===== config.mk =====
export PLATFORM = asap7
export DESIGN_NAME = packed_macc_seq
export DESIGN_NICKNAME = d
export VERILOG_FILES = /design/src/rtl/packed_macc_seq.sv
export SDC_FILE = /design/constraint.sdc
export NUM_CORES = 1
export LEC_CHECK = 0
export ABC_AREA = 1
export BUFFER_PORTS_ARGS = -buffer_cell BUFx2_ASAP7_75t_R
export CAP_MARGIN = 20
export CORE_MARGIN = 0.5
export CORE_UTILIZATION = 49
export CORNER = TC
export DETAILED_ROUTE_END_ITERATION = 6
export PLACE_DENSITY = 0.76
export SLEW_MARGIN = 0
export SYNTH_ARGS = -nofsm -noshare
export SYNTH_HDL_FRONTEND = slang
export SYNTH_SLANG_ARGS = --single-unit

===== constraint.sdc =====
# times in ps, capacitances in fF
create_clock -name clk -period 290 [get_ports clk]
set_input_delay 58 -clock clk [delete_from_list [all_inputs] [get_ports clk]]
set_output_delay 58 -clock clk [all_outputs]
set_load 0.5 [all_outputs]

===== src/rtl/packed_macc_seq.sv =====
// packed_macc_seq: sequencer for the packed dual-lane INT8 MACC slice.
// Streams (x, wj, wk) elements into the slice, feeds the packed accumulator
// back through the C port, waits out the slice latency per element, then
// unpacks the two lanes (with borrow correction for signed data).
//
// Ports:
//   clk, rst_n                  clock, async active-low reset
//   start, len                  begin a dot product of len elements (IDLE only)
//   busy                        high whenever not IDLE
//   in_valid/in_ready           element handshake; in_x, in_wj, in_wk payload
//   mac_input_i/weight_j/_k     registered slice operands
//   mac_ji_accum/mac_ki_accum   packed accumulator presented to slice C
//   mac_ji/mac_ki               slice P (upper/lower fields)
//   res_valid/res_ready         result handshake; res_j, res_k lane sums
module packed_macc_seq #(
    parameter int unsigned WIDTH   = 8,
    parameter int unsigned SIGN    = 1,
    parameter int unsigned DSP_LAT = 3,
    parameter int unsigned LEN_W   = 10
) (
    input  logic                  clk,
    input  logic                  rst_n,
    input  logic                  start,
    input  logic [LEN_W-1:0]      len,
    output logic                  busy,
    input  logic                  in_valid,
    output logic                  in_ready,
    input  logic [WIDTH-1:0]      in_x,
    input  logic [WIDTH-1:0]      in_wj,
    input  logic [WIDTH-1:0]      in_wk,
    output logic [WIDTH-1:0]      mac_input_i,
    output logic [WIDTH-1:0]      mac_weight_j,
    output logic [WIDTH-1:0]      mac_weight_k,
    output logic [24+WIDTH-1:0]   mac_ji_accum,
    output logic [24-WIDTH-1:0]   mac_ki_accum,
    input  logic [24+WIDTH-1:0]   mac_ji,
    input  logic [24-WIDTH-1:0]   mac_ki,
    output logic                  res_valid,
    input  logic                  res_ready,
    output logic [24+WIDTH-1:0]   res_j,
    output logic [24-WIDTH-1:0]   res_k
);

    localparam int unsigned UW     = 24 + WIDTH;
    localparam int unsigned LW     = 24 - WIDTH;
    localparam int unsigned WAIT_W = 4;

    typedef enum logic [1:0] {
        S_IDLE  = 2'd0,
        S_FETCH = 2'd1,
        S_WAIT  = 2'd2,
        S_DONE  = 2'd3
    } state_t;

    state_t              state_q, state_d;
    logic [LEN_W-1:0]    cnt_q, cnt_d;
    logic [WAIT_W-1:0]   wcnt_q, wcnt_d;
    logic [UW-1:0]       acc_hi_q, acc_hi_d;
    logic [LW-1:0]       acc_lo_q, acc_lo_d;
    logic [WIDTH-1:0]    op_x_q, op_x_d;
    logic [WIDTH-1:0]    op_j_q, op_j_d;
    logic [WIDTH-1:0]    op_k_q, op_k_d;
    logic                in_ready_q, in_ready_d;
    logic                busy_q, busy_d;
    logic                res_valid_q, res_valid_d;
    logic [UW-1:0]       res_j_q, res_j_d;
    logic [LW-1:0]       res_k_q, res_k_d;
    logic [UW-1:0]       unpack_j;

    // Signed lanes: a negative lower field borrowed one from the upper field.
    always_comb begin
        unpack_j = acc_hi_q;
        if (SIGN != 0) begin
            unpack_j = acc_hi_q + UW'(acc_lo_q[LW-1]);
        end
    end

    // Next-state and next-output logic.
    always_comb begin
        state_d     = state_q;
        cnt_d       = cnt_q;
        wcnt_d      = wcnt_q;
        acc_hi_d    = acc_hi_q;
        acc_lo_d    = acc_lo_q;
        op_x_d      = op_x_q;
        op_j_d      = op_j_q;
        op_k_d      = op_k_q;
        res_valid_d = res_valid_q;
        res_j_d     = res_j_q;
        res_k_d     = res_k_q;

        case (state_q)
            S_IDLE: begin
                if (start) begin
                    acc_hi_d = '0;
                    acc_lo_d = '0;
                    if (len != '0) begin
                        cnt_d   = len;
                        state_d = S_FETCH;
                    end else begin
                        state_d = S_DONE;
                    end
                end
            end
            S_FETCH: begin
                if (in_valid && in_ready_q) begin
                    op_x_d  = in_x;
                    op_j_d  = in_wj;
                    op_k_d  = in_wk;
                    wcnt_d  = WAIT_W'(DSP_LAT);
                    state_d = S_WAIT;
                end
            end
            S_WAIT: begin
                // wcnt == 1 marks the edge DSP_LAT cycles after the handshake.
                if (wcnt_q == WAIT_W'(1)) begin
                    acc_hi_d = mac_ji;
                    acc_lo_d = mac_ki;
                    cnt_d    = cnt_q - LEN_W'(1);
                    wcnt_d   = '0;
                    state_d  = (cnt_q == LEN_W'(1)) ? S_DONE : S_FETCH;
                end else begin
                    wcnt_d = wcnt_q - WAIT_W'(1);
                end
            end
            S_DONE: begin
                // First DONE cycle registers the unpacked result.
                if (!res_valid_q) begin
                    res_valid_d = 1'b1;
                    res_j_d     = unpack_j;
                    res_k_d     = acc_lo_q;
                end else if (res_ready) begin
                    res_valid_d = 1'b0;
                    state_d     = S_IDLE;
                end
            end
            default: begin
                state_d = S_IDLE;
            end
        endcase

        in_ready_d = (state_d == S_FETCH);
        busy_d     = (state_d != S_IDLE);
    end

    // State and output registers.
    always_ff @(posedge clk or negedge rst_n) begin
        if (!rst_n) begin
            state_q     <= S_IDLE;
            cnt_q       <= '0;
            wcnt_q      <= '0;
            acc_hi_q    <= '0;
            acc_lo_q    <= '0;
            op_x_q      <= '0;
            op_j_q      <= '0;
            op_k_q      <= '0;
            in_ready_q  <= 1'b0;
            busy_q      <= 1'b0;
            res_valid_q <= 1'b0;
            res_j_q     <= '0;
            res_k_q     <= '0;
        end else begin
            state_q     <= state_d;
            cnt_q       <= cnt_d;
            wcnt_q      <= wcnt_d;
            acc_hi_q    <= acc_hi_d;
            acc_lo_q    <= acc_lo_d;
            op_x_q      <= op_x_d;
            op_j_q      <= op_j_d;
            op_k_q      <= op_k_d;
            in_ready_q  <= in_ready_d;
            busy_q      <= busy_d;
            res_valid_q <= res_valid_d;
            res_j_q     <= res_j_d;
            res_k_q     <= res_k_d;
        end
    end

    assign busy         = busy_q;
    assign in_ready     = in_ready_q;
    assign mac_input_i  = op_x_q;
    assign mac_weight_j = op_j_q;
    assign mac_weight_k = op_k_q;
    assign mac_ji_accum = acc_hi_q;
    assign mac_ki_accum = acc_lo_q;
    assign res_valid    = res_valid_q;
    assign res_j        = res_j_q;
    assign res_k        = res_k_q;

endmodule


==> impl_metrics.py, run 1 <==
metrics = {
    "outcome": {
        "status": "finished clean",
    },
    "yosys": {
        "seq_area_frac_synth_pct": 50.1,
        "syn_avg_cell_area_um2": 0.135,
        "synthFlopType": "DFFASRHQNx1",
        "synth_cell_type_count": 28,
        "synth_top_area_share_pct": 50.1,
        "synth-seq-cells": 139,
        "synthTopCellsByArea": "DFFASRHQNx1, AO21x1, AND3x1",
        "yosys.area.top_type": "DFFASRHQNx1",
        "ys_async_sr_fraction_pct": 100,
        "netlist_area_um2": 105,
        "yosysWarnings": 1,
        "netlist_instances": 777,
    },
    "critical_path": {
        "slowest_delay_ps": 69,
        "critPathKind": "register to register",
        "crit_fanout": 41,
        "startpoint_type": "register",
        "path_cells": "BUFx3 > AND3x1 > AOI21x1 > INVx2 > BUFx10 > AND3x1 > AO21x1",
        "end_kind": "register",
        "arrival_ps": 343,
        "slowest_stage": "DFFASRHQNx1",
        "cp_top_family": "buffers and inverters",
        "critical_path.most_common_cell": "AND3x1",
        "critPathBufInv": 3,
        "cp_data_required_time_ps": 353,
    },
    "clock_tree": {
        "clk-insertion-delay-late_ps": 84,
        "cts_max_level": 4,
        "numCtsBuffers": 17,
        "cts_buffer_depth": 2,
        "clkTransAtPathRegs_ps": 17,
        "cts_tree": "done",
        "cts_root_buf": "BUFx4",
        "clock-sinks": 139,
    },
    "timing": {
        "skew_ps": 5.35,
        "tns_ps": 0,
        "hold_viol": 0,
        "worst_pin_slew_ps": 120,
        "period_needed_ps": 280,
        "rsz0062_at_grt": "false",
        "slew_headroom_pct": 62.6,
        "max_freq_mhz": 3570,
        "setup_viol": 0,
        "drv_slew": 0,
        "post-route-period-util_pct": 96.5,
    },
    "detailed_routing": {
        "num_vias": 8136,
        "first_iter_violations": 162,
        "drtAntennaViolNets": 0,
        "drc": 0,
        "avgViaCountPerCell": 6.30,
        "drt-pass1-iter-count": 3,
        "routed_wl_um": 2280,
        "wl_per_cell_um": 1.77,
    },
    "power": {
        "power_frac_seq_pct": 33.9,
        "p_sw_mw": 1.02,
        "ir_drop_mv": 8.56,
        "p_clk_share_pct": 20.7,
        "p_total_mw": 2.67,
        "power.internal_mw": 1.65,
        "p_comb_share_pct": 45.4,
        "p_leak_nw": 101,
        "swShare_pct": 38.1,
        "powerDensity_mw_per_mm2": 19200,
    },
    "global_routing": {
        "grt-busiest-layer": "M2",
        "grt_use_m4_pct": 3.75,
        "grt_pass1_vias": 7542,
        "grt_max_degree": 51,
        "m3_usage_pct": 22.6,
        "grt_pass1_wl_um": 3590,
        "grt.overflow.total": 0,
        "grt_use_m2_pct": 26.4,
        "grt_use_total_pct": 11.5,
    },
    "floorplanning": {
        "die_h_um": 15.7,
        "die_area_um2": 245,
        "rows": 54,
        "die_x_um": 15.7,
        "coreArea_um2": 213,
        "io_pins": 210,
        "start_util_pct": 49.5,
    },
    "run": {
        "maxCapViolations": 0,
    },
    "place": {
        "dp_hpwl_um": 1740,
        "port_buffers": 209,
        "gp_congestion": 0.604,
    },
    "hold_path": {
        "hp-class": "primary input to async pin",
    },
    "layout": {
        "areaGrowthSynthToFinish_pct": 31.7,
        "drive_gt1_share_pct": 32.4,
        "nets": 1258,
        "antenna_cells": 0,
    },
}
cells in the mapped netlist, types with 9 or more instances:
master / number
AND3x1: 76
AND2x2: 39
BUFx2: 31
XOR2x2: 12
OAI21x1: 24
INVx1: 148
OA21x2: 9
NAND2x1: 43
AOI21x1: 13
NOR2x1: 62
OR3x1: 9
DFFASRHQNx1: 139
AO21x1: 124
routing by layer:
metal	routed length (um)	part of all wire, %
M2	817	36
M3	1090	48
M4	266	12
M5	106	4.6
M6	0	0
M7	0	0
per-stage QoR:
| step | util [%] | area [um^2] | cells | hold slack, ps | setup WS [ps] |
|---|---|---|---|---|---|
| 6_report | 65.2 | 139 | 1292 | 2.67 | 10.2 |
| 5_1_grt | 65.2 | 139 | 1292 | 0.903 | 2.93 |
| 4_1_cts | 65.0 | 138 | 1291 | 3.70 | 6.49 |
| 3_5_place_dp | 61.4 | 131 | 1231 | 57.1 | 8.33 |
| 3_3_place_gp | 61.4 | 131 | 1231 | 56.5 | 15.7 |
| 2_1_floorplan | - | 111 | 915 | 36.8 | 0.199 |
repair_timing:
item | in CTS | in global routing
setup buffers | 0 | 1
setup endpoints to repair | 0 | 9
hold buffers | 28 | 0
resized for setup | 0 | 4
endpoints found under the hold margin | 63 | 0
power groups by stage:
stage | logic [mW] | registers (mW) | clock network [mW]
floorplan | 0.851 | 0.926 | 0
global placement | 1.18 | 0.912 | 0
detailed placement | 1.20 | 0.916 | 0
CTS | 1.21 | 0.906 | 0.556
global route | 1.27 | 0.915 | 0.574
finish | 1.21 | 0.904 | 0.552
final timing paths:
kind	start	endpoint	slack [ps]	cells after the start
worst max-delay path	state_q[0]	mac_ji_accum[3]	10	7
worst min-delay path	rst_n	res_j[10]	3	2
worst max register to register	state_q[0]	mac_ji_accum[3]	10	7
worst min register to register	res_j[8]	res_j[8]	56	1
max in group asynchronous	rst_n	mac_weight_j[0]	186	3
min in group clk	mac_ji[22]	mac_ji_accum[22]	5	3
final cells by class:
cell class	instances	area, um^2
clock buffer	19	3.78
inverter	155	6.93
sequential	139	52.7
tie	139	6.08
clock inverter	13	1.91
tap	108	3.15
fill	1148	74.0
timing repair buffer	271	20.7
multi-input combinational	448	43.3
cells by family (layout without fill, tap and decap cells):
kind of cell	count (synthesis)	after routing	synth area share (%)
buffers and inverters	189	458	8.95
flip-flops	139	139	50.1
XOR/XNOR	13	13	1.98
AND/OR/NAND/NOR	257	257	22.6
AO/OA/AOI/OAI	178	178	16.4
other	1	139	0.0416
flip-flops by register name, summed over array words and instances, names as in the netlist, 2 cells and up:
signal        count
res_j            32
state_q           2
mac_weight_k      8
cnt_q            10
mac_input_i       8
mac_weight_j      8
wcnt_q            4
mac_ji_accum     32
mac_ki_accum     16
res_k            16
cells in the final DEF, fill, tap and decap left out, types with 3 or more instances in the layout:
cell type / synthesis / final
AND2x2: 39 / 39
AND3x1: 76 / 76
AND4x1: 6 / 6
AO21x1: 124 / 124
AOI21x1: 13 / 13
BUFx10: 0 / 19
BUFx2: 31 / 236
BUFx3: 3 / 27
BUFx6f: 0 / 6
CKINVDCx5p33: 0 / 3
DFFASRHQNx1: 139 / 139
INVx1: 148 / 146
INVx2: 6 / 8
INVx4: 0 / 4
INVx5: 0 / 4
NAND2x1: 43 / 43
NAND3x1: 6 / 5
NOR2x1: 62 / 61
NOR2x2: 4 / 5
NOR3x1: 4 / 4
OA21x2: 9 / 9
OAI21x1: 24 / 24
OAI22x1: 5 / 5
OR2x2: 3 / 3
OR3x1: 9 / 9
OR4x1: 4 / 4
TIEHIx1: 1 / 139
XOR2x2: 12 / 12
(Power assumes the default switching activity.)
==> run 2, diff against run 1 <==
Settings changed: HOLD_SLACK_MARGIN from default to 6.0.
==> run 2 against run 1 <==
Via count rose by 2.6%. Global-route usage rose by 0.25 points. First-iteration DRC count shrank 2.5%. Total power is 0.57% higher. Non-clock buffer count is 53 higher. Sequential share of layout area down 1.0 points. Critical path depth stayed put. Flip-flop and latch count stayed put. Worst setup slack lost 1.1 ps. Register-to-register slack about the same. Clock power hardly changed. Count of clock-buffer cells in the layout is the same. Critical path type unchanged.
==> impl_metrics.py, run 2 (synthesis results as in run 1) <==
metrics = {
    "power": {
        "ir_drop_mv": 8.61,
        "swShare_pct": 38.2,
        "p_sw_mw": 1.02,
        "power_frac_seq_pct": 33.7,
        "p_clk_share_pct": 20.6,
        "p_total_mw": 2.68,
        "power.internal_mw": 1.66,
        "p_comb_share_pct": 45.6,
        "p_leak_nw": 104,
        "powerDensity_mw_per_mm2": 18800,
    },
    "detailed_routing": {
        "drtAntennaViolNets": 0,
        "drt-pass1-iter-count": 4,
        "m2_length_um": 826,
        "wl_m4_um": 274,
        "drc": 0,
        "avgViaCountPerCell": 6.21,
        "wl_per_cell_um": 1.75,
        "routed_wl_um": 2360,
        "first_iter_violations": 158,
        "m3_length_um": 1150,
        "num_vias": 8346,
    },
    "critical_path": {
        "slowest_stage": "DFFASRHQNx1",
        "startpoint_type": "register",
        "reg2reg_to": "mac_ki_accum[13]",
        "ff2ff_path_depth": 7,
        "critPathBufInv": 3,
        "r2r_start": "state_q[0]",
        "path_cells": "BUFx3 > AND3x1 > AOI21x1 > INVx2 > BUFx10 > AND3x1 > AO21x1",
        "cp_data_required_time_ps": 353,
        "critPathKind": "register to register",
        "cp_top_family": "buffers and inverters",
        "end_kind": "register",
        "ff2ff_setup_slack_ps": 9,
        "critical_path.most_common_cell": "AND3x1",
        "slowest_delay_ps": 69,
        "arrival_ps": 344,
        "crit_fanout": 41,
    },
    "hold_path": {
        "hp-start": "in_wk[2]",
        "hold_end": "mac_weight_k[2]",
        "worstHoldPathCells": 3,
        "hp-class": "primary input to register",
    },
    "timing": {
        "hold_viol": 0,
        "slew_headroom_pct": 60.6,
        "setup_viol": 0,
        "skew_ps": 5.35,
        "tns_ps": 0,
        "worst_pin_slew_ps": 126,
        "post-route-period-util_pct": 96.9,
        "rsz0062_at_grt": "false",
        "max_freq_mhz": 3560,
        "period_needed_ps": 281,
        "drv_slew": 0,
    },
    "layout": {
        "layout_common_cells": "BUFx2, INVx1, DFFASRHQNx1, TIEHIx1, AO21x1",
        "areaGrowthSynthToFinish_pct": 35.3,
        "layout_commonest_cell": "BUFx2",
        "nets": 1311,
        "multi_input_area_um2": 43.3,
        "antenna_cells": 0,
        "drive_gt1_share_pct": 35.3,
        "final_cells": 1345,
        "seq_area_um2": 52.7,
        "fillers": 1114,
    },
    "global_routing": {
        "grt_max_degree": 51,
        "grt-busiest-layer": "M2",
        "grt.overflow.total": 0,
        "grt_use_total_pct": 11.8,
        "grt_use_m2_pct": 26.9,
        "m3_usage_pct": 23.4,
        "grt_pass1_wl_um": 3680,
        "grt_pass1_vias": 7712,
        "grt_use_m4_pct": 3.59,
    },
    "clock_tree": {
        "cts_buffer_depth": 2,
        "cts_tree": "done",
        "cts_root_buf": "BUFx4",
        "clock-sinks": 139,
        "cts_max_level": 4,
        "clkTransAtPathRegs_ps": 18,
        "clk-insertion-delay-late_ps": 84,
        "numCtsBuffers": 17,
    },
    "floorplanning": {
        "die_area_um2": 245,
        "io_pins": 210,
        "coreArea_um2": 213,
        "rows": 54,
        "die_h_um": 15.7,
        "start_util_pct": 49.5,
        "die_x_um": 15.7,
    },
    "place": {
        "dp_hpwl_um": 1740,
        "port_buffers": 209,
        "gp_congestion": 0.604,
        "dp.cells": 1231,
    },
    "run": {
        "maxCapViolations": 0,
    },
    "outcome": {
        "status": "finished clean",
    },
}
## run 2: changes by cell type in the layout (fill, tap and decap cells not counted)
cell / before / now
BUFx2: 236 / 289
## run 2: how the worst max path moves through the flow
stage | startpoint | endpoint | cells past startpoint
after floorplan | state_q[0] | cnt_q[2] | 7
after global placement | mac_ji_accum[0] | res_j[20] | 7
after detailed placement | mac_ji_accum[0] | res_j[20] | 7
after CTS | mac_ki_accum[15] | mac_ki_accum[15] | 3
after global routing | mac_ji_accum[0] | res_j[22] | 8
final | state_q[0] | mac_ki_accum[13] | 7
## run 2: stage by stage
step / area (um^2) / setup slack [ps] / utilization (%) / hold WS (ps)
floorplan: 111 / 0.199 / - / 36.8
global placement: 131 / 15.7 / 61.4 / 56.5
detailed placement: 131 / 8.33 / 61.4 / 57.1
CTS: 141 / 6.49 / 66.1 / 6.03
global route: 142 / 3.04 / 67.0 / 6.17
finish: 142 / 9.02 / 67.0 / 10.2
## run 2: cell type report
class | instances | area share [%]
well taps | 108 | 2.21
clock inverters | 13 | 1.34
flip-flops and latches | 139 | 37.0
tie cells | 139 | 4.27
inverters | 155 | 4.86
repair buffers | 324 | 17.3
clock buffers | 19 | 2.65
multi-input cells | 448 | 30.4
## run 2: per-layer routing
layer	up-vias	part of all wire (%)
M6	0	0
M5	0	4.5
M2	4413	35
M4	126	12
M1	3207	-
M7	-	0
M3	600	49
## run 2: tightest hold or removal path, stage by stage
cell	delay (ps)
BUFx2	15
BUFx2	17
AO21x1	20
## run 2: timing repair
item,in CTS,in global routing
endpoints found under the setup margin,0,9
hold endpoints to repair,93,21
gates resized for setup,0,4
setup buffers,0,1
hold buffers,60,21
## run 2: power by group through the flow
stage	registers [mW]	clock network (mW)	logic, mW
floorplan	0.926	0	0.851
global placement	0.912	0	1.18
detailed placement	0.916	0	1.20
CTS	0.906	0.556	1.21
global route	0.915	0.574	1.29
finish	0.905	0.552	1.22
==> run 3, diff against run 2 <==
Settings changed: CORE_ASPECT_RATIO from default to 0.5, CTS_BUF_LIST from default to BUFx8_ASAP7_75t_R BUFx16f_ASAP7_75t_R.
==> run 3 against run 2 <==
Flip-flop and latch count is the same. Die area rose by 0.72%. Critical path type unchanged. Largest cell class unchanged. Largest power group unchanged. Critical endpoint is now res_j[20]. Clock power grew 26%.
==> impl_metrics.py, run 3 (synthesis results as in run 1) <==
metrics = {
    "critical_path": {
        "cp-startpoint": "mac_ki_accum[15]",
        "path_cells": "NOR2x2 > NAND3x2 > NOR2x2 > NAND3x1 > OR2x2 > XOR2x2 > AOI21x1",
        "critPathKind": "register to register",
        "critPathBufInv": 0,
        "crit_fanout": 7,
        "cp_data_required_time_ps": 343,
        "cp_top_family": "simple AND/OR/NAND/NOR gates",
        "arrival_ps": 333,
        "startpoint_type": "register",
        "critical_path.most_common_cell": "NOR2x2",
        "slowest_delay_ps": 68,
        "ff2ff_setup_slack_ps": 10,
        "r2r_start": "mac_ki_accum[15]",
        "slowest_stage": "DFFASRHQNx1",
        "end_kind": "register",
    },
    "timing": {
        "setup_viol": 0,
        "worst_pin_slew_ps": 123,
        "post-route-period-util_pct": 96.5,
        "tns_ps": 0,
        "hold_viol": 0,
        "max_freq_mhz": 3570,
        "skew_ps": 5.91,
        "slew_headroom_pct": 61.6,
        "rsz0062_at_grt": "false",
        "drv_slew": 0,
        "period_needed_ps": 280,
    },
    "global_routing": {
        "grt_pass1_wl_um": 3770,
        "grt.overflow.total": 0,
        "grt_use_total_pct": 12.0,
        "grt_max_degree": 49,
        "grt_pass1_vias": 7902,
    },
    "hold_path": {
        "hp-class": "primary input to async pin",
    },
    "clock_tree": {
        "clock-sinks": 139,
        "cts_tree": "done",
        "cts_buffer_depth": 2,
        "clk-insertion-delay-late_ps": 78,
        "cts_max_level": 4,
        "clkTransAtPathRegs_ps": 13,
        "numCtsBuffers": 17,
        "cts_root_buf": "BUFx8",
    },
    "layout": {
        "drive_gt1_share_pct": 32.1,
        "areaGrowthSynthToFinish_pct": 31.6,
        "layout_commonest_cell": "BUFx2",
        "nets": 1258,
        "final_cells": 1260,
        "layout_common_cells": "BUFx2, INVx1, DFFASRHQNx1, TIEHIx1, AO21x1",
        "antenna_cells": 0,
    },
    "detailed_routing": {
        "wl_m4_um": 287,
        "drtAntennaViolNets": 0,
        "drt-pass1-iter-count": 4,
        "num_vias": 8273,
        "wl_per_cell_um": 1.86,
        "routed_wl_um": 2340,
        "avgViaCountPerCell": 6.57,
        "m3_length_um": 1130,
        "drc": 0,
        "m2_length_um": 813,
        "first_iter_violations": 215,
    },
    "run": {
        "maxCapViolations": 0,
    },
    "outcome": {
        "status": "finished clean",
    },
    "floorplanning": {
        "io_pins": 210,
        "die_x_um": 21.7,
        "start_util_pct": 49.6,
        "die_h_um": 11.4,
        "die_area_um2": 247,
        "rows": 38,
        "coreArea_um2": 212,
    },
    "place": {
        "gp_congestion": 0.575,
        "dp_hpwl_um": 1760,
        "dp.cells": 1197,
        "port_buffers": 209,
    },
    "power": {
        "powerDensity_mw_per_mm2": 20500,
        "p_leak_nw": 103,
        "ir_drop_mv": 7.12,
    },
}
[run 3: worst paths after layout]
check,endpoint,cells after the start
min in group clk,mac_ki_accum[14],3
min reg2reg,res_j[12],1
max reg2reg,res_j[20],7
min,res_j[30],2
max,res_j[20],7
max in group asynchronous,res_k[15],3
[run 3: worst reg2reg max path, stage by stage, from the launching register on]
cell	delay (ps)
DFFASRHQNx1	68
NOR2x2	21
NAND3x2	31
NOR2x2	32
NAND3x1	33
OR2x2	31
XOR2x2	28
AOI21x1	12
[run 3: power by group]
group / internal [mW] / switching [mW]
combinational: 0.591 / 0.639
clock: 0.437 / 0.261
sequential: 0.779 / 0.134
total: 1.81 / 1.03
[run 3: area by class of cell]
cell class | count | area, um^2
Fill cell | 1111 | 73.7
Sequential cell | 139 | 52.7
Multi-Input combinational cell | 448 | 43.2
Timing Repair Buffer | 271 | 20.7
Inverter | 155 | 6.90
Tie cell | 139 | 6.08
Clock buffer | 20 | 5.83
Tap cell | 76 | 2.22
Clock inverter | 12 | 0.875
[run 3: per-layer routing]
metal / global-route usage [%] / up-vias / share of wire (%)
M1: - / 3102 / -
M2: 27.1 / 4367 / 35
M3: 23.8 / 622 / 48
M4: 4.40 / 180 / 12
M5: 3.80 / 2 / 4.6
M6: 0 / 0 / 0
M7: 0 / - / 0
[run 3: metrics by stage]
| step | total power [mW] | hold WS, ps | utilization, % | instance area, um^2 | setup slack, ps |
|---|---|---|---|---|---|
| floorplan | 1.78 | 36.8 | - | 111 | 0.199 |
| global route | 2.95 | 8.43 | 65.3 | 138 | 0.976 |
| detailed placement | 2.13 | 57.6 | 61.0 | 129 | 9.50 |
| CTS | 2.84 | 8.45 | 65.1 | 138 | 7.99 |
| global placement | 2.11 | 56.8 | 61.0 | 129 | 16.1 |
| finish | 2.84 | 10.2 | 65.3 | 138 | 10.0 |
[run 3: repair_timing]
| action | CTS | global route |
|---|---|---|
| endpoints found under the setup margin | 0 | 38 |
| endpoints found under the hold margin | 56 | 0 |
| hold buffers | 28 | 0 |
| setup buffers | 0 | 3 |
| gates resized for setup | 0 | 1 |
